<file path="src/rtl/pipe_pkg.sv">
// pipe_pkg
//   Shared definitions for the MIPS inter-stage pipeline registers:
//   nominal payload widths for each stage boundary, the NOP encoding used
//   as the bubble value, and the occupancy encodings of pipe_stage_reg.
package pipe_pkg;

    // Payload widths of the four stage boundaries.
    localparam int IFID_W  = 64;   // {instr, next_pc}
    localparam int IDEX_W  = 148;
    localparam int EXMEM_W = 107;
    localparam int MEMWB_W = 71;

    // sll $0,$0,0: an all-zero word decodes as a NOP.
    localparam logic [31:0] NOP_INSTR = 32'h0;

    // Number of entries held by a stage register.
    typedef enum logic [1:0] {
        OCC_EMPTY = 2'd0,
        OCC_FULL  = 2'd1,
        OCC_BUSY  = 2'd2
    } occ_t;

endpackage

</file>
<file path="src/rtl/pipe_entry.sv">
// pipe_entry
//   One payload slot of a pipeline register: DATA_W data bits plus a valid
//   bit. An invalid slot always holds BUBBLE, so downstream logic that
//   decodes the data while valid is low sees a NOP.
// Ports
//   clk    in   rising-edge clock
//   reset  in   synchronous active-high reset (clears to BUBBLE)
//   load   in   capture dIn, set valid
//   clear  in   drop the payload (data <= BUBBLE, valid <= 0); wins over load
//   dIn    in   payload to capture
//   dOut   out  held payload
//   valid  out  slot holds a payload
module pipe_entry
    import pipe_pkg::*;
#(
    parameter int                 DATA_W = 64,
    parameter logic [DATA_W-1:0]  BUBBLE = '0
) (
    input  logic              clk,
    input  logic              reset,
    input  logic              load,
    input  logic              clear,
    input  logic [DATA_W-1:0] dIn,
    output logic [DATA_W-1:0] dOut,
    output logic              valid
);

    always_ff @(posedge clk) begin
        if (reset || clear) begin
            dOut  <= BUBBLE;
            valid <= 1'b0;
        end else if (load) begin
            dOut  <= dIn;
            valid <= 1'b1;
        end
    end

endmodule

</file>
<file path="src/rtl/pipe_stage_reg.sv">
// pipe_stage_reg
//   Inter-stage pipeline register with valid/ready handshake, stall hold,
//   flush-to-bubble and an optional skid entry (SKID=1) that lets in_ready
//   be a register with no combinational path from out_ready.
// Ports
//   clk, reset            rising-edge clock, synchronous active-high reset
//   in_valid/in_ready     upstream handshake, in_data payload
//   out_valid/out_ready   downstream handshake, out_data payload
//   stall                 freeze contents; no accept/emit while high
//   flush                 drop all held payloads (beats stall)
//   occupancy             entries currently held (0..2)
//
// state     | meaning
// OCC_EMPTY | nothing held, out_data = BUBBLE
// OCC_FULL  | main entry holds the head payload
// OCC_BUSY  | main + skid both hold payloads (skid is younger); in_ready low
module pipe_stage_reg
    import pipe_pkg::*;
#(
    parameter int                 DATA_W = 64,
    parameter bit                 SKID   = 1'b1,
    parameter logic [DATA_W-1:0]  BUBBLE = '0
) (
    input  logic              clk,
    input  logic              reset,
    input  logic              in_valid,
    output logic              in_ready,
    input  logic [DATA_W-1:0] in_data,
    output logic              out_valid,
    input  logic              out_ready,
    output logic [DATA_W-1:0] out_data,
    input  logic              stall,
    input  logic              flush,
    output logic [1:0]        occupancy
);

    occ_t              state, nextState;
    logic              inReadyReg;
    logic              accept, emit;
    logic              mainLoad, mainClear, mainSel;
    logic              skidLoad, skidClear;
    logic              mainValid, skidValid;
    logic [DATA_W-1:0] mainD, skidData;

    // Stall masks both handshakes, so nothing moves while it is high.
    assign out_valid = mainValid & ~stall;
    assign accept    = in_valid & in_ready;
    assign emit      = out_valid & out_ready;

    // inReadyReg is 0 through reset and rises one cycle after release.
    generate
        if (SKID) begin : g_readySkid
            assign in_ready = inReadyReg & ~stall;
        end else begin : g_readySingle
            assign in_ready = inReadyReg & ~stall & (~mainValid | out_ready);
        end
    endgenerate

    always_ff @(posedge clk) begin
        if (reset) begin
            state      <= OCC_EMPTY;
            inReadyReg <= 1'b0;
        end else begin
            state      <= nextState;
            inReadyReg <= (nextState != OCC_BUSY);
        end
    end

    always_comb begin
        nextState = state;
        mainLoad  = 1'b0;
        mainClear = 1'b0;
        mainSel   = 1'b0;
        skidLoad  = 1'b0;
        skidClear = 1'b0;
        if (flush) begin
            nextState = OCC_EMPTY;
            mainClear = 1'b1;
            skidClear = 1'b1;
        end else begin
            case (state)
                OCC_EMPTY: begin
                    if (accept) begin
                        nextState = OCC_FULL;
                        mainLoad  = 1'b1;
                    end
                end
                OCC_FULL: begin
                    if (accept && emit) begin
                        mainLoad = 1'b1;
                    end else if (accept) begin
                        // Only reachable with SKID=1: single-entry in_ready needs out_ready.
                        nextState = OCC_BUSY;
                        skidLoad  = 1'b1;
                    end else if (emit) begin
                        nextState = OCC_EMPTY;
                        mainClear = 1'b1;
                    end
                end
                OCC_BUSY: begin
                    if (emit) begin
                        nextState = OCC_FULL;
                        mainLoad  = 1'b1;
                        mainSel   = 1'b1;
                        skidClear = 1'b1;
                    end
                end
                default: begin
                    nextState = OCC_EMPTY;
                    mainClear = 1'b1;
                    skidClear = 1'b1;
                end
            endcase
        end
    end

    assign mainD = mainSel ? skidData : in_data;

    pipe_entry #(.DATA_W(DATA_W), .BUBBLE(BUBBLE)) u_main (
        .clk   (clk),
        .reset (reset),
        .load  (mainLoad),
        .clear (mainClear),
        .dIn   (mainD),
        .dOut  (out_data),
        .valid (mainValid)
    );

    generate
        if (SKID) begin : g_skid
            pipe_entry #(.DATA_W(DATA_W), .BUBBLE(BUBBLE)) u_skid (
                .clk   (clk),
                .reset (reset),
                .load  (skidLoad),
                .clear (skidClear),
                .dIn   (in_data),
                .dOut  (skidData),
                .valid (skidValid)
            );
        end else begin : g_noSkid
            assign skidData  = BUBBLE;
            assign skidValid = 1'b0;
        end
    endgenerate

    assign occupancy = {1'b0, mainValid} + {1'b0, skidValid};

endmodule

</file>
<file path="config.mk">
export PLATFORM = ihp-sg13g2
export DESIGN_NAME = pipe_stage_reg
export DESIGN_NICKNAME = d
export VERILOG_FILES = /design/src/rtl/pipe_pkg.sv /design/src/rtl/pipe_entry.sv /design/src/rtl/pipe_stage_reg.sv
export SDC_FILE = /design/constraint.sdc
export NUM_CORES = 1
export LEC_CHECK = 0
export BUFFER_PORTS_ARGS = -buffer_cell sg13g2_buf_2
export CORE_UTILIZATION = 50
export CTS_CLUSTER_SIZE = 4
export DETAILED_ROUTE_END_ITERATION = 10
export GPL_TIMING_DRIVEN = 0
export PLACE_DENSITY = 0.73
export RECOVER_POWER = 25
export SLEW_MARGIN = 0
export SYNTH_ARGS = -nofsm -noshare
export SYNTH_HDL_FRONTEND = slang
export SYNTH_SLANG_ARGS = --single-unit
</file>
<file path="constraint.sdc">
create_clock -name clk -period 1.7 [get_ports clk]
set_input_delay 0.255 -clock clk [delete_from_list [all_inputs] [get_ports clk]]
set_output_delay 0.255 -clock clk [all_outputs]
set_load 0.03 [all_outputs]
</file>
==> metrics.md, run 1 <==
| Metric | Value |
|---|---|
| Initial antenna violation count | `0` |
| Syn_area_per_cell | `18.9 um^2` |
| Vias in the first global route | `7318` |
| Total die area | `40000 um^2` |
| Final WL | `34.5 mm` |
| Row Count | `43` |
| First-pass GRT wire length | `52.2 mm` |
| CP Class | `in2reg` |
| Cells after Synth | `718` |
| ANT cells | `0` |
| Clk buf depth | `3` |
| GRT Total Usage | `0.115` |
| CTS Root Buffer Type | `buf_8` |
| Post-synthesis compound-gate area fraction | `0.160` |
| Worst slack at placement | `-400 ps` |
| Clock-pin slew on the worst setup and hold paths | `20 ps` |
| Slowest cell delay on critical path | `360 ps` |
| Slowest stage cell, crit path | `dlygate4sd3_1` |
| Netlist Area Pre-Place | `13600 um^2` |
| Unique masters post-synth | `31` |
| Synth top area cells | `dfrbpq_1, buf_8, a221oi_1, nor4_2, a21oi_1` |
| Area grow syn2layout | `32.1%` |
| RePlAce Congestion | `0.506` |
| YS warnings | `1` |
| Synth top area share | `0.479` |
| WHS Path Cells | `3` |
| Pin count of the biggest net entering global routing | `17` |
| Worst slew pin tran | `295 ps` |
| Post-CTS setup repair buffer count | `0` |
| Critical Path RT | `1920 ps` |
| Max Cap Viol | `0` |
| Num ports | `138` |
| Worst Skew | `12.1 ps` |
| Routed wl Metal4 | `1.72 mm` |
| Violations in the final reports | `fanout limit` |
| Critical path fanouts, max | `8` |
| Leading area contributor after synthesis | `dfrbpq_1` |
| 1st-iter DRT viols | `625` |
| Input/output buffers | `137` |
| Starting Density | `0.509` |
| Worst Hold Class | `in2reg` |
| Final min period | `1640 ps` |
| Share of layout cells above drive strength 1 | `0.260` |
| Slew Limit Fails | `0` |
| Core area | `26700 um^2` |
| TritonCTS Sinks | `133` |
| Largest family of logic cells by synthesized area | `simple AND/OR/NAND/NOR gates` |
| DRC viols | `0` |
| Simple-gate area share of the yosys netlist | `0.220` |
| Final setup fails | `0` |
| Die W | `200 um` |
| Number of synthesized register bits | `133` |
| Filler cell count | `1296` |
| Post-synthesis sequential area ratio | `0.479` |
| Dpl hpwl | `26.6 mm` |
| Post-synthesis xor/xnor area fraction | `0.00107` |
| Final hold vios | `0` |
| CTS tree | `done` |
| Worst Reg-to-Reg Cells | `9` |
| Maximum vdd drop | `5.81 mV` |
| Worst skew pair latency | `370 ps` |
| Die Y | `200 um` |
| Vias | `7102` |
| H-tree level count | `5` |
| Clock buffer count from CTS | `49` |
| Wl on Metal2 | `17.8 mm` |
| Pins over their fanout limit | `1` |
| Gr ovfl total | `0` |
| Commonest non-fill, non-tap cells in the layout | `dfrbpq_1, tiehi, buf_2, buf_1, buf_8` |
| Crit share post-route | `0.964` |
| Critical path endpoint category | `flop` |
| Normalized max-slew margin | `0.882` |
| Layout net count | `1200` |
| Vias per std cell | `6.27` |
| Max Fclk | `0.610 GHz` |
| PnR worst setup slack | `60.7 ps` |
| Wirelength per Cell | `30.5 um` |
| Lkg Pwr | `679 nW` |
| DR WL Metal3 | `14.9 mm` |
| DR pass1 iterations | `4` |
| Number of routed nets with antenna violations | `0` |
| Crit path cell chain | `dlygate4sd3_1 -> buf_2 -> or2_1 -> a21oi_1 -> nand2_2 -> buf_4 -> buf_1 -> buf_2 -> buf_1 -> nor4_1` |
| CP arrival | `1850 ps` |
| Status | `finished, violations left` |
| CP Launch Type | `input pin` |
| PwrDens | `482 nW/um^2` |
| WHS | `67.9 ps` |
| Mux cell area share after synthesis | `0` |
| Well Taps | `0` |
[layout make-up]
class                      count  area [um^2]  share of cell area
multi-input combinational    482         5190               0.289
timing repair buffer         229         1870               0.104
clock buffer                  49         1500              0.0838
clock inverter                 5         27.2             0.00152
tie                          133          965              0.0538
buffer                       100         1880               0.105
inverter                       2         10.9            0.000606
sequential                   133         6520               0.363
[metal layers]
layer   vias up  GRT usage  share of wire
Metal1     3515          -              -
Metal2     3307      0.290           0.52
Metal3      275      0.179           0.43
Metal4        5    0.00511          0.050
Metal5        -          0         0.0015
[Yosys cell counts (all sizes together)]
cell type,number
a21o,2
a21oi,70
a221oi,64
and2,3
buf,100
dfrbpq,133
inv,2
nand2,4
nand2b,2
nand3,65
nand3b,2
nand4,1
nor2,67
nor2b,3
nor3,65
nor4,64
o21ai,65
or2,1
or3,3
tiehi,1
xor2,1
[registers in the layout (all words and copies together), names as in the netlist]
name                 cells
inReadyReg               1
u_main.valid             1
u_main.dOut             64
g_skid.u_skid.dOut      64
g_skid.u_skid.valid      1
state                    2
[power breakdown]
part	switching, mW	internal (mW)	total, mW
registers	0.00782	4.27	4.28
clock network	1.18	2.79	3.97
logic	0.246	0.167	0.413
[worst max-delay path: cells and delay by family]
family | cells | cell delay (ps)
AO/OA/AOI/OAI | 1 | 110
AND/OR/NAND/NOR | 3 | 420
buffers and inverters | 6 | 1060
[metrics by stage]
stage | utilization | TNS, ps | instances | instance area [um^2] | total power, mW
4_1_cts | 0.675 | 0 | 1133 | 18000 | 8.68
2_1_floorplan | - | 0 | 850 | 14600 | 4.54
5_1_grt | 0.673 | -3.84 | 1133 | 18000 | 8.87
3_5_place_dp | 0.617 | -22040 | 1078 | 16500 | 4.71
6_report | 0.673 | 0 | 1133 | 18000 | 8.66
3_3_place_gp | 0.592 | 0 | 987 | 15800 | 4.68
[timing repair]
action / in CTS / in global routing
setup endpoints to repair: 73 / 29
resized for setup: 7 / 12
hold buffers: 1 / 0
hold endpoints to repair: 1 / 0
[worst paths after layout]
kind / from / end / slack (ps)
setup reg to reg: state[0]$_SDFF_PP0_ / u_main.dOut[57]$_SDFFE_PP0P_ / 70
hold reg to reg: g_skid.u_skid.dOut[2]$_SDFFE_PP0P_ / u_main.dOut[2]$_SDFFE_PP0P_ / 300
setup / recovery: reset / u_main.dOut[20]$_SDFFE_PP0P_ / 60
hold / removal: in_data[8] / g_skid.u_skid.dOut[8]$_SDFFE_PP0P_ / 70
[kinds of logic after synthesis]
group / count (synthesis)
and+or+nand+nor: 280
AOI/OAI and AO/OA: 201
DFF: 133
buffers and inverters: 102
xor gates and xnor gates: 1
other: 1
No activity file was read; power rests on OpenSTA's default activity.
==> run 2, diff against run 1 <==
--- a/config.mk
+++ b/config.mk
@@ -5,6 +5,7 @@
 export SDC_FILE = /design/constraint.sdc
 export NUM_CORES = 1
 export LEC_CHECK = 0
+export ABC_AREA = 1
 export BUFFER_PORTS_ARGS = -buffer_cell sg13g2_buf_2
 export CORE_UTILIZATION = 50
 export CTS_CLUSTER_SIZE = 4
==> metrics.md, run 2 <==
| Metric | Value |
|---|---|
| Post-DP Area | `16200 um^2` |
| Worst Skew | `15.8 ps` |
| Core area | `26600 um^2` |
| Wirelength per Cell | `21.5 um` |
| Leading area contributor after synthesis | `dfrbpq_1` |
| Worst Hold Class | `in2reg` |
| Final WL | `28.7 mm` |
| Pin count of the biggest net entering global routing | `17` |
| Total die area | `39700 um^2` |
| Netlist Area Pre-Place | `13500 um^2` |
| Input/output buffers | `137` |
| Post-synthesis sequential area ratio | `0.483` |
| Number of routed nets with antenna violations | `0` |
| RePlAce Congestion | `0.498` |
| Final setup fails | `0` |
| Critical path fanouts, max | `8` |
| DRC viols | `0` |
| Share of layout cells above drive strength 1 | `0.202` |
| CP arrival | `1830 ps` |
| Initial antenna violation count | `0` |
| Starting Density | `0.507` |
| ANT cells | `0` |
| Status | `finished, violations left` |
| Slew Limit Fails | `0` |
| Post-synth top cells | `nand2_1, nor2_1, dfrbpq_1` |
| Pins over their fanout limit | `1` |
| PwrDens | `489 nW/um^2` |
| Synth top area cells | `dfrbpq_1, nand2_1, nor2_1, nand3_1, o21ai_1` |
| Num ports | `138` |
| Cells after Synth | `948` |
| Number of synthesized register bits | `133` |
| Synth top area share | `0.483` |
| Final min period | `1580 ps` |
| RSZ-0062 raised after global routing | `false` |
| Area grow syn2layout | `30.6%` |
| Crit path cell chain | `dlygate4sd3_1 -> buf_2 -> nor2_1 -> o21ai_1 -> nor2_2 -> buf_4 -> buf_1 -> buf_2 -> buf_1 -> o21ai_1 -> nor2_1` |
| YS warnings | `1` |
| Critical Path RT | `1950 ps` |
| Vias in the first global route | `6942` |
| Max Fclk | `0.634 GHz` |
| GRT Total Usage | `0.0990` |
| Commonest non-fill, non-tap cell in the layout | `nand2_1` |
| Slowest stage cell, crit path | `dlygate4sd3_1` |
| Dpl hpwl | `22.1 mm` |
| Max Cap Viol | `0` |
| Final setup TNS | `0 ps` |
| Row Count | `43` |
| Vias | `6603` |
| Most frequent cell after synthesis | `nand2_1` |
| Largest regs | `g_skid.u_skid.dOut (64), u_main.dOut (64), state (2)` |
| Total power | `8.63 mW` |
| Syn_area_per_cell | `14.2 um^2` |
| Crit share post-route | `0.928` |
| CTS tree | `done` |
| DR pass1 iterations | `5` |
| DP Cell Count | `1280` |
| Final Cell Area | `17600 um^2` |
| WHS | `91.6 ps` |
| TritonCTS Sinks | `133` |
| CP Class | `in2reg` |
| Unique masters post-synth | `23` |
| Clk buf depth | `3` |
| H-tree level count | `5` |
| Worst skew pair latency | `380 ps` |
| Main flop type after synthesis | `dfrbpq_1` |
| Post-CTS setup repair buffer count | `0` |
| First-pass GRT wire length | `45.0 mm` |
| Filler cell count | `1426` |
| Critical path endpoint category | `flop` |
| Normalized max-slew margin | `0.904` |
| CTS Root Buffer Type | `buf_8` |
| Lkg Pwr | `665 nW` |
| Maximum vdd drop | `13.5 mV` |
| Die W | `199 um` |
| Buffers plus inverters on the worst setup path | `6` |
| 1st-iter DRT viols | `341` |
| Violations in the final reports | `fanout limit` |
| Vias per std cell | `4.95` |
| Slowest cell delay on critical path | `370 ps` |
| Fin cells | `1335` |
| Clock buffer count from CTS | `49` |
| Layout net count | `1402` |
| CP Launch Type | `input pin` |
| Gr ovfl total | `0` |
| Final hold vios | `0` |
| Worst slew pin tran | `241 ps` |
| CP top delay family | `buffers and inverters` |
| Commonest non-fill, non-tap cells in the layout | `nand2_1, nor2_1, dfrbpq_1, tiehi, buf_1` |
| Die Y | `199 um` |
| Clock-pin slew on the worst setup and hold paths | `20 ps` |
| Well Taps | `0` |
## run 2: cell count changes after synthesis, moves of 26 or more
cell      before  now
nor3_1        64    0
nand2_2        2   31
nor2_1        66  231
nand2_1        2  235
nor2_2         1   34
nor4_1        26    0
inv_1          2   70
a221oi_1      64    0
a21oi_1       70    3
nor4_2        38    0
## run 2: report_power, final
| group | internal (mW) | switching (mW) |
|---|---|---|
| registers | 4.27 | 0.00703 |
| clock network | 2.80 | 1.18 |
| logic | 0.134 | 0.238 |
| total | 7.20 | 1.42 |
## run 2: path summary, 6_finish.rpt
check	start	end	slack (ps)	cells after the start
worst max-delay path	reset	g_skid.u_skid.dOut[13]$_SDFFE_PP0P_	120	11
worst min-delay path	in_data[38]	g_skid.u_skid.dOut[38]$_SDFFE_PP0P_	90	3
worst max register to register	u_main.valid$_SDFFE_PP0P_	u_main.dOut[7]$_SDFFE_PP0P_	170	11
worst min register to register	g_skid.u_skid.dOut[3]$_SDFFE_PP0P_	g_skid.u_skid.dOut[3]$_SDFFE_PP0P_	310	2
## run 2: worst min-delay path: cells and delay by family
family,cells,cell delay (ps)
AOI/OAI and AO/OA,1,90
buffers and inverters,1,60
and+or+nand+nor,1,30
## run 2: cell families (layout without fill, tap and decap cells)
group                     after synthesis  count (layout)  share of synthesized area
and+or+nand+nor                       606             606                      0.354
DFF                                   133             133                      0.483
xor gates and xnor gates                1               1                    0.00108
other                                   1             133                   0.000538
buffers and inverters                 138             393                      0.115
AOI/OAI and AO/OA                      69              69                     0.0468
## run 2: routing by layer
metal   up-vias  track usage  wire length [um]
Metal2     2845        0.239             15200
Metal4        0     0.000669               527
Metal1     3643            -                 -
Metal5        -            0                 0
Metal3      115        0.163             13000
## run 2: metrics by stage
step,setup WS (ps),util
floorplan,514,-
global placement,418,0.590
detailed placement,-261,0.607
CTS,27.1,0.666
global route,9.10,0.663
finish,123,0.663
## run 2: what timing repair did
item,CTS,global route
hold endpoints to repair,1,0
hold buffers,1,0
resized for setup,2,6
setup endpoints to repair,49,59
## run 2: final cells by class
cell class / count / area (um^2) / area share
timing repair buffer: 201 / 1650 / 0.0935
buffer: 65 / 1140 / 0.0648
tie: 133 / 965 / 0.0547
clock buffer: 49 / 1500 / 0.0853
sequential: 133 / 6520 / 0.369
multi-input combinational: 676 / 5420 / 0.308
clock inverter: 5 / 27.2 / 0.00154
inverter: 73 / 406 / 0.0230
==> run 3, diff against run 2 <==
--- a/config.mk
+++ b/config.mk
@@ -11,7 +11,7 @@
 export CTS_CLUSTER_SIZE = 4
 export DETAILED_ROUTE_END_ITERATION = 10
 export GPL_TIMING_DRIVEN = 0
-export PLACE_DENSITY = 0.73
+export PLACE_DENSITY_LB_ADDON = 0.3
 export RECOVER_POWER = 25
 export SLEW_MARGIN = 0
 export SYNTH_ARGS = -nofsm -noshare
==> constraint.sdc (replaced) <==
create_clock -name clk -period 1.7 [get_ports clk]
set_input_delay 0.085 -clock clk [delete_from_list [all_inputs] [get_ports clk]]
set_output_delay 0.085 -clock clk [all_outputs]
set_load 0.03 [all_outputs]
==> metrics.md, run 3 (synthesis results as in run 2) <==
| Metric | Value |
|---|---|
| GRT Total Usage | `0.102` |
| Commonest non-fill, non-tap cell in the layout | `nand2_1` |
| Initial antenna violation count | `0` |
| Well Taps | `0` |
| Row Count | `43` |
| Commonest non-fill, non-tap cells in the layout | `nand2_1, nor2_1, dfrbpq_1, tiehi, buf_1` |
| Pin count of the biggest net entering global routing | `17` |
| PwrDens | `466 nW/um^2` |
| Slowest stage cell, crit path | `dfrbpq_1` |
| Status | `finished, violations left` |
| Final Cell Area | `18700 um^2` |
| Filler cell count | `1335` |
| Lkg Pwr | `626 nW` |
| RSZ-0062 raised after global routing | `false` |
| Vias in the first global route | `7310` |
| 1st-iter DRT viols | `316` |
| RePlAce Congestion | `0.493` |
| CP Class | `reg2reg` |
| Max Fclk | `0.649 GHz` |
| Wirelength per Cell | `21.3 um` |
| Worst slew pin tran | `236 ps` |
| Critical path endpoint category | `flop` |
| Maximum vdd drop | `12.0 mV` |
| Vias per std cell | `4.97` |
| Clock-pin slew on the worst setup and hold paths | `30 ps` |
| Share of layout cells above drive strength 1 | `0.192` |
| Crit share post-route | `0.907` |
| Slowest cell delay on critical path | `250 ps` |
| Post-DP Area | `16200 um^2` |
| Layout net count | `1467` |
| Starting Density | `0.507` |
| Total die area | `39700 um^2` |
| Critical path fanouts, max | `8` |
| Die W | `199 um` |
| Vias | `6959` |
| Normalized max-slew margin | `0.906` |
| Fin cells | `1400` |
| Crit path cell chain | `nand3_1 -> buf_4 -> nor2b_2 -> nand2_2 -> buf_8 -> buf_4 -> buf_16 -> buf_1 -> nand2_1 -> nand2_1 -> nor2_2 -> nor2_1` |
| H-tree level count | `5` |
| Post-CTS setup repair buffer count | `0` |
| First-pass GRT wire length | `47.2 mm` |
| Die Y | `199 um` |
| CTS Root Buffer Type | `buf_8` |
| Max Cap Viol | `0` |
| Final WL | `29.8 mm` |
| Pins over their fanout limit | `1` |
| Final hold vios | `0` |
| Dpl hpwl | `22.1 mm` |
| DP Cell Count | `1280` |
| Core area | `26600 um^2` |
| Input/output buffers | `137` |
| CTS tree | `done` |
| Area grow syn2layout | `38.5%` |
| ANT cells | `0` |
| Num ports | `138` |
| TritonCTS Sinks | `133` |
| Worst Hold Class | `in2reg` |
| Final setup fails | `0` |
| Clk buf depth | `3` |
| Slew Limit Fails | `0` |
| Number of routed nets with antenna violations | `0` |
| Largest regs | `g_skid.u_skid.dOut (64), u_main.dOut (64), state (2)` |
| Worst Skew | `6.15 ps` |
| Final min period | `1540 ps` |
| Clock buffer count from CTS | `49` |
| Violations in the final reports | `fanout limit` |
| Worst skew pair latency | `370 ps` |
| CP arrival | `1790 ps` |
| DRC viols | `0` |
| CP Launch Type | `flop` |
| WHS | `38.3 ps` |
| DR pass1 iterations | `4` |
| Gr ovfl total | `0` |
| Critical Path RT | `1950 ps` |
| Total power | `8.71 mW` |
[run 3: cell types whose count changed in the layout (fill, tap and decap cells not counted), sizes merged]
cell | previous run | this run
dlygate4sd3 | 1 | 66
[run 3: cell type report]
type / count / area (um^2) / share of cell area
sequential: 133 / 6520 / 0.349
multi-input combinational: 676 / 5430 / 0.290
timing repair buffer: 266 / 2710 / 0.145
clock buffer: 49 / 1500 / 0.0805
buffer: 65 / 1140 / 0.0611
tie: 133 / 965 / 0.0516
inverter: 73 / 406 / 0.0217
clock inverter: 5 / 27.2 / 0.00146
[run 3: worst paths after layout]
path,startpoint,end,slack (ps),depth (start not counted)
worst max-delay path,u_main.valid$_SDFFE_PP0P_,u_main.dOut[12]$_SDFFE_PP0P_,160,12
worst min-delay path,in_valid,state[0]$_SDFF_PP0_,40,5
worst max register to register,u_main.valid$_SDFFE_PP0P_,u_main.dOut[12]$_SDFFE_PP0P_,160,12
worst min register to register,g_skid.u_skid.dOut[61]$_SDFFE_PP0P_,g_skid.u_skid.dOut[61]$_SDFFE_PP0P_,310,2
[run 3: metal layers]
layer	vias to the layer above	wire length, um	part of all wire	GRT usage
Metal4	0	599	0.020	0.00123
Metal2	3084	15900	0.53	0.251
Metal3	95	13300	0.45	0.165
Metal1	3780	-	-	-
Metal5	-	0	0	0
[run 3: timing repair]
item	in CTS	in global routing
endpoints found under the setup margin	48	70
hold endpoints to repair	122	0
hold buffers	66	0
gates resized for setup	2	5
pin swaps	0	0
[run 3: power by group]
group | internal (mW) | switching, mW
combinational | 0.214 | 0.255
sequential | 4.27 | 0.00713
clock | 2.79 | 1.17
total | 7.28 | 1.43
[run 3: per-stage QoR]
stage	worst slack (ps)	setup TNS, ps	utilization
after floorplan	575	0	-
after global placement	513	0	0.590
after detailed placement	-137	-4250	0.607
after CTS	35.5	0	0.706
after global routing	29.5	0	0.703
final	158	0	0.703
[run 3: critical path, delay by kind of cell (launching register included)]
family / cells / cell delay [ps]
buffers and inverters: 5 / 630
AND/OR/NAND/NOR: 7 / 530
flip-flops: 1 / 250
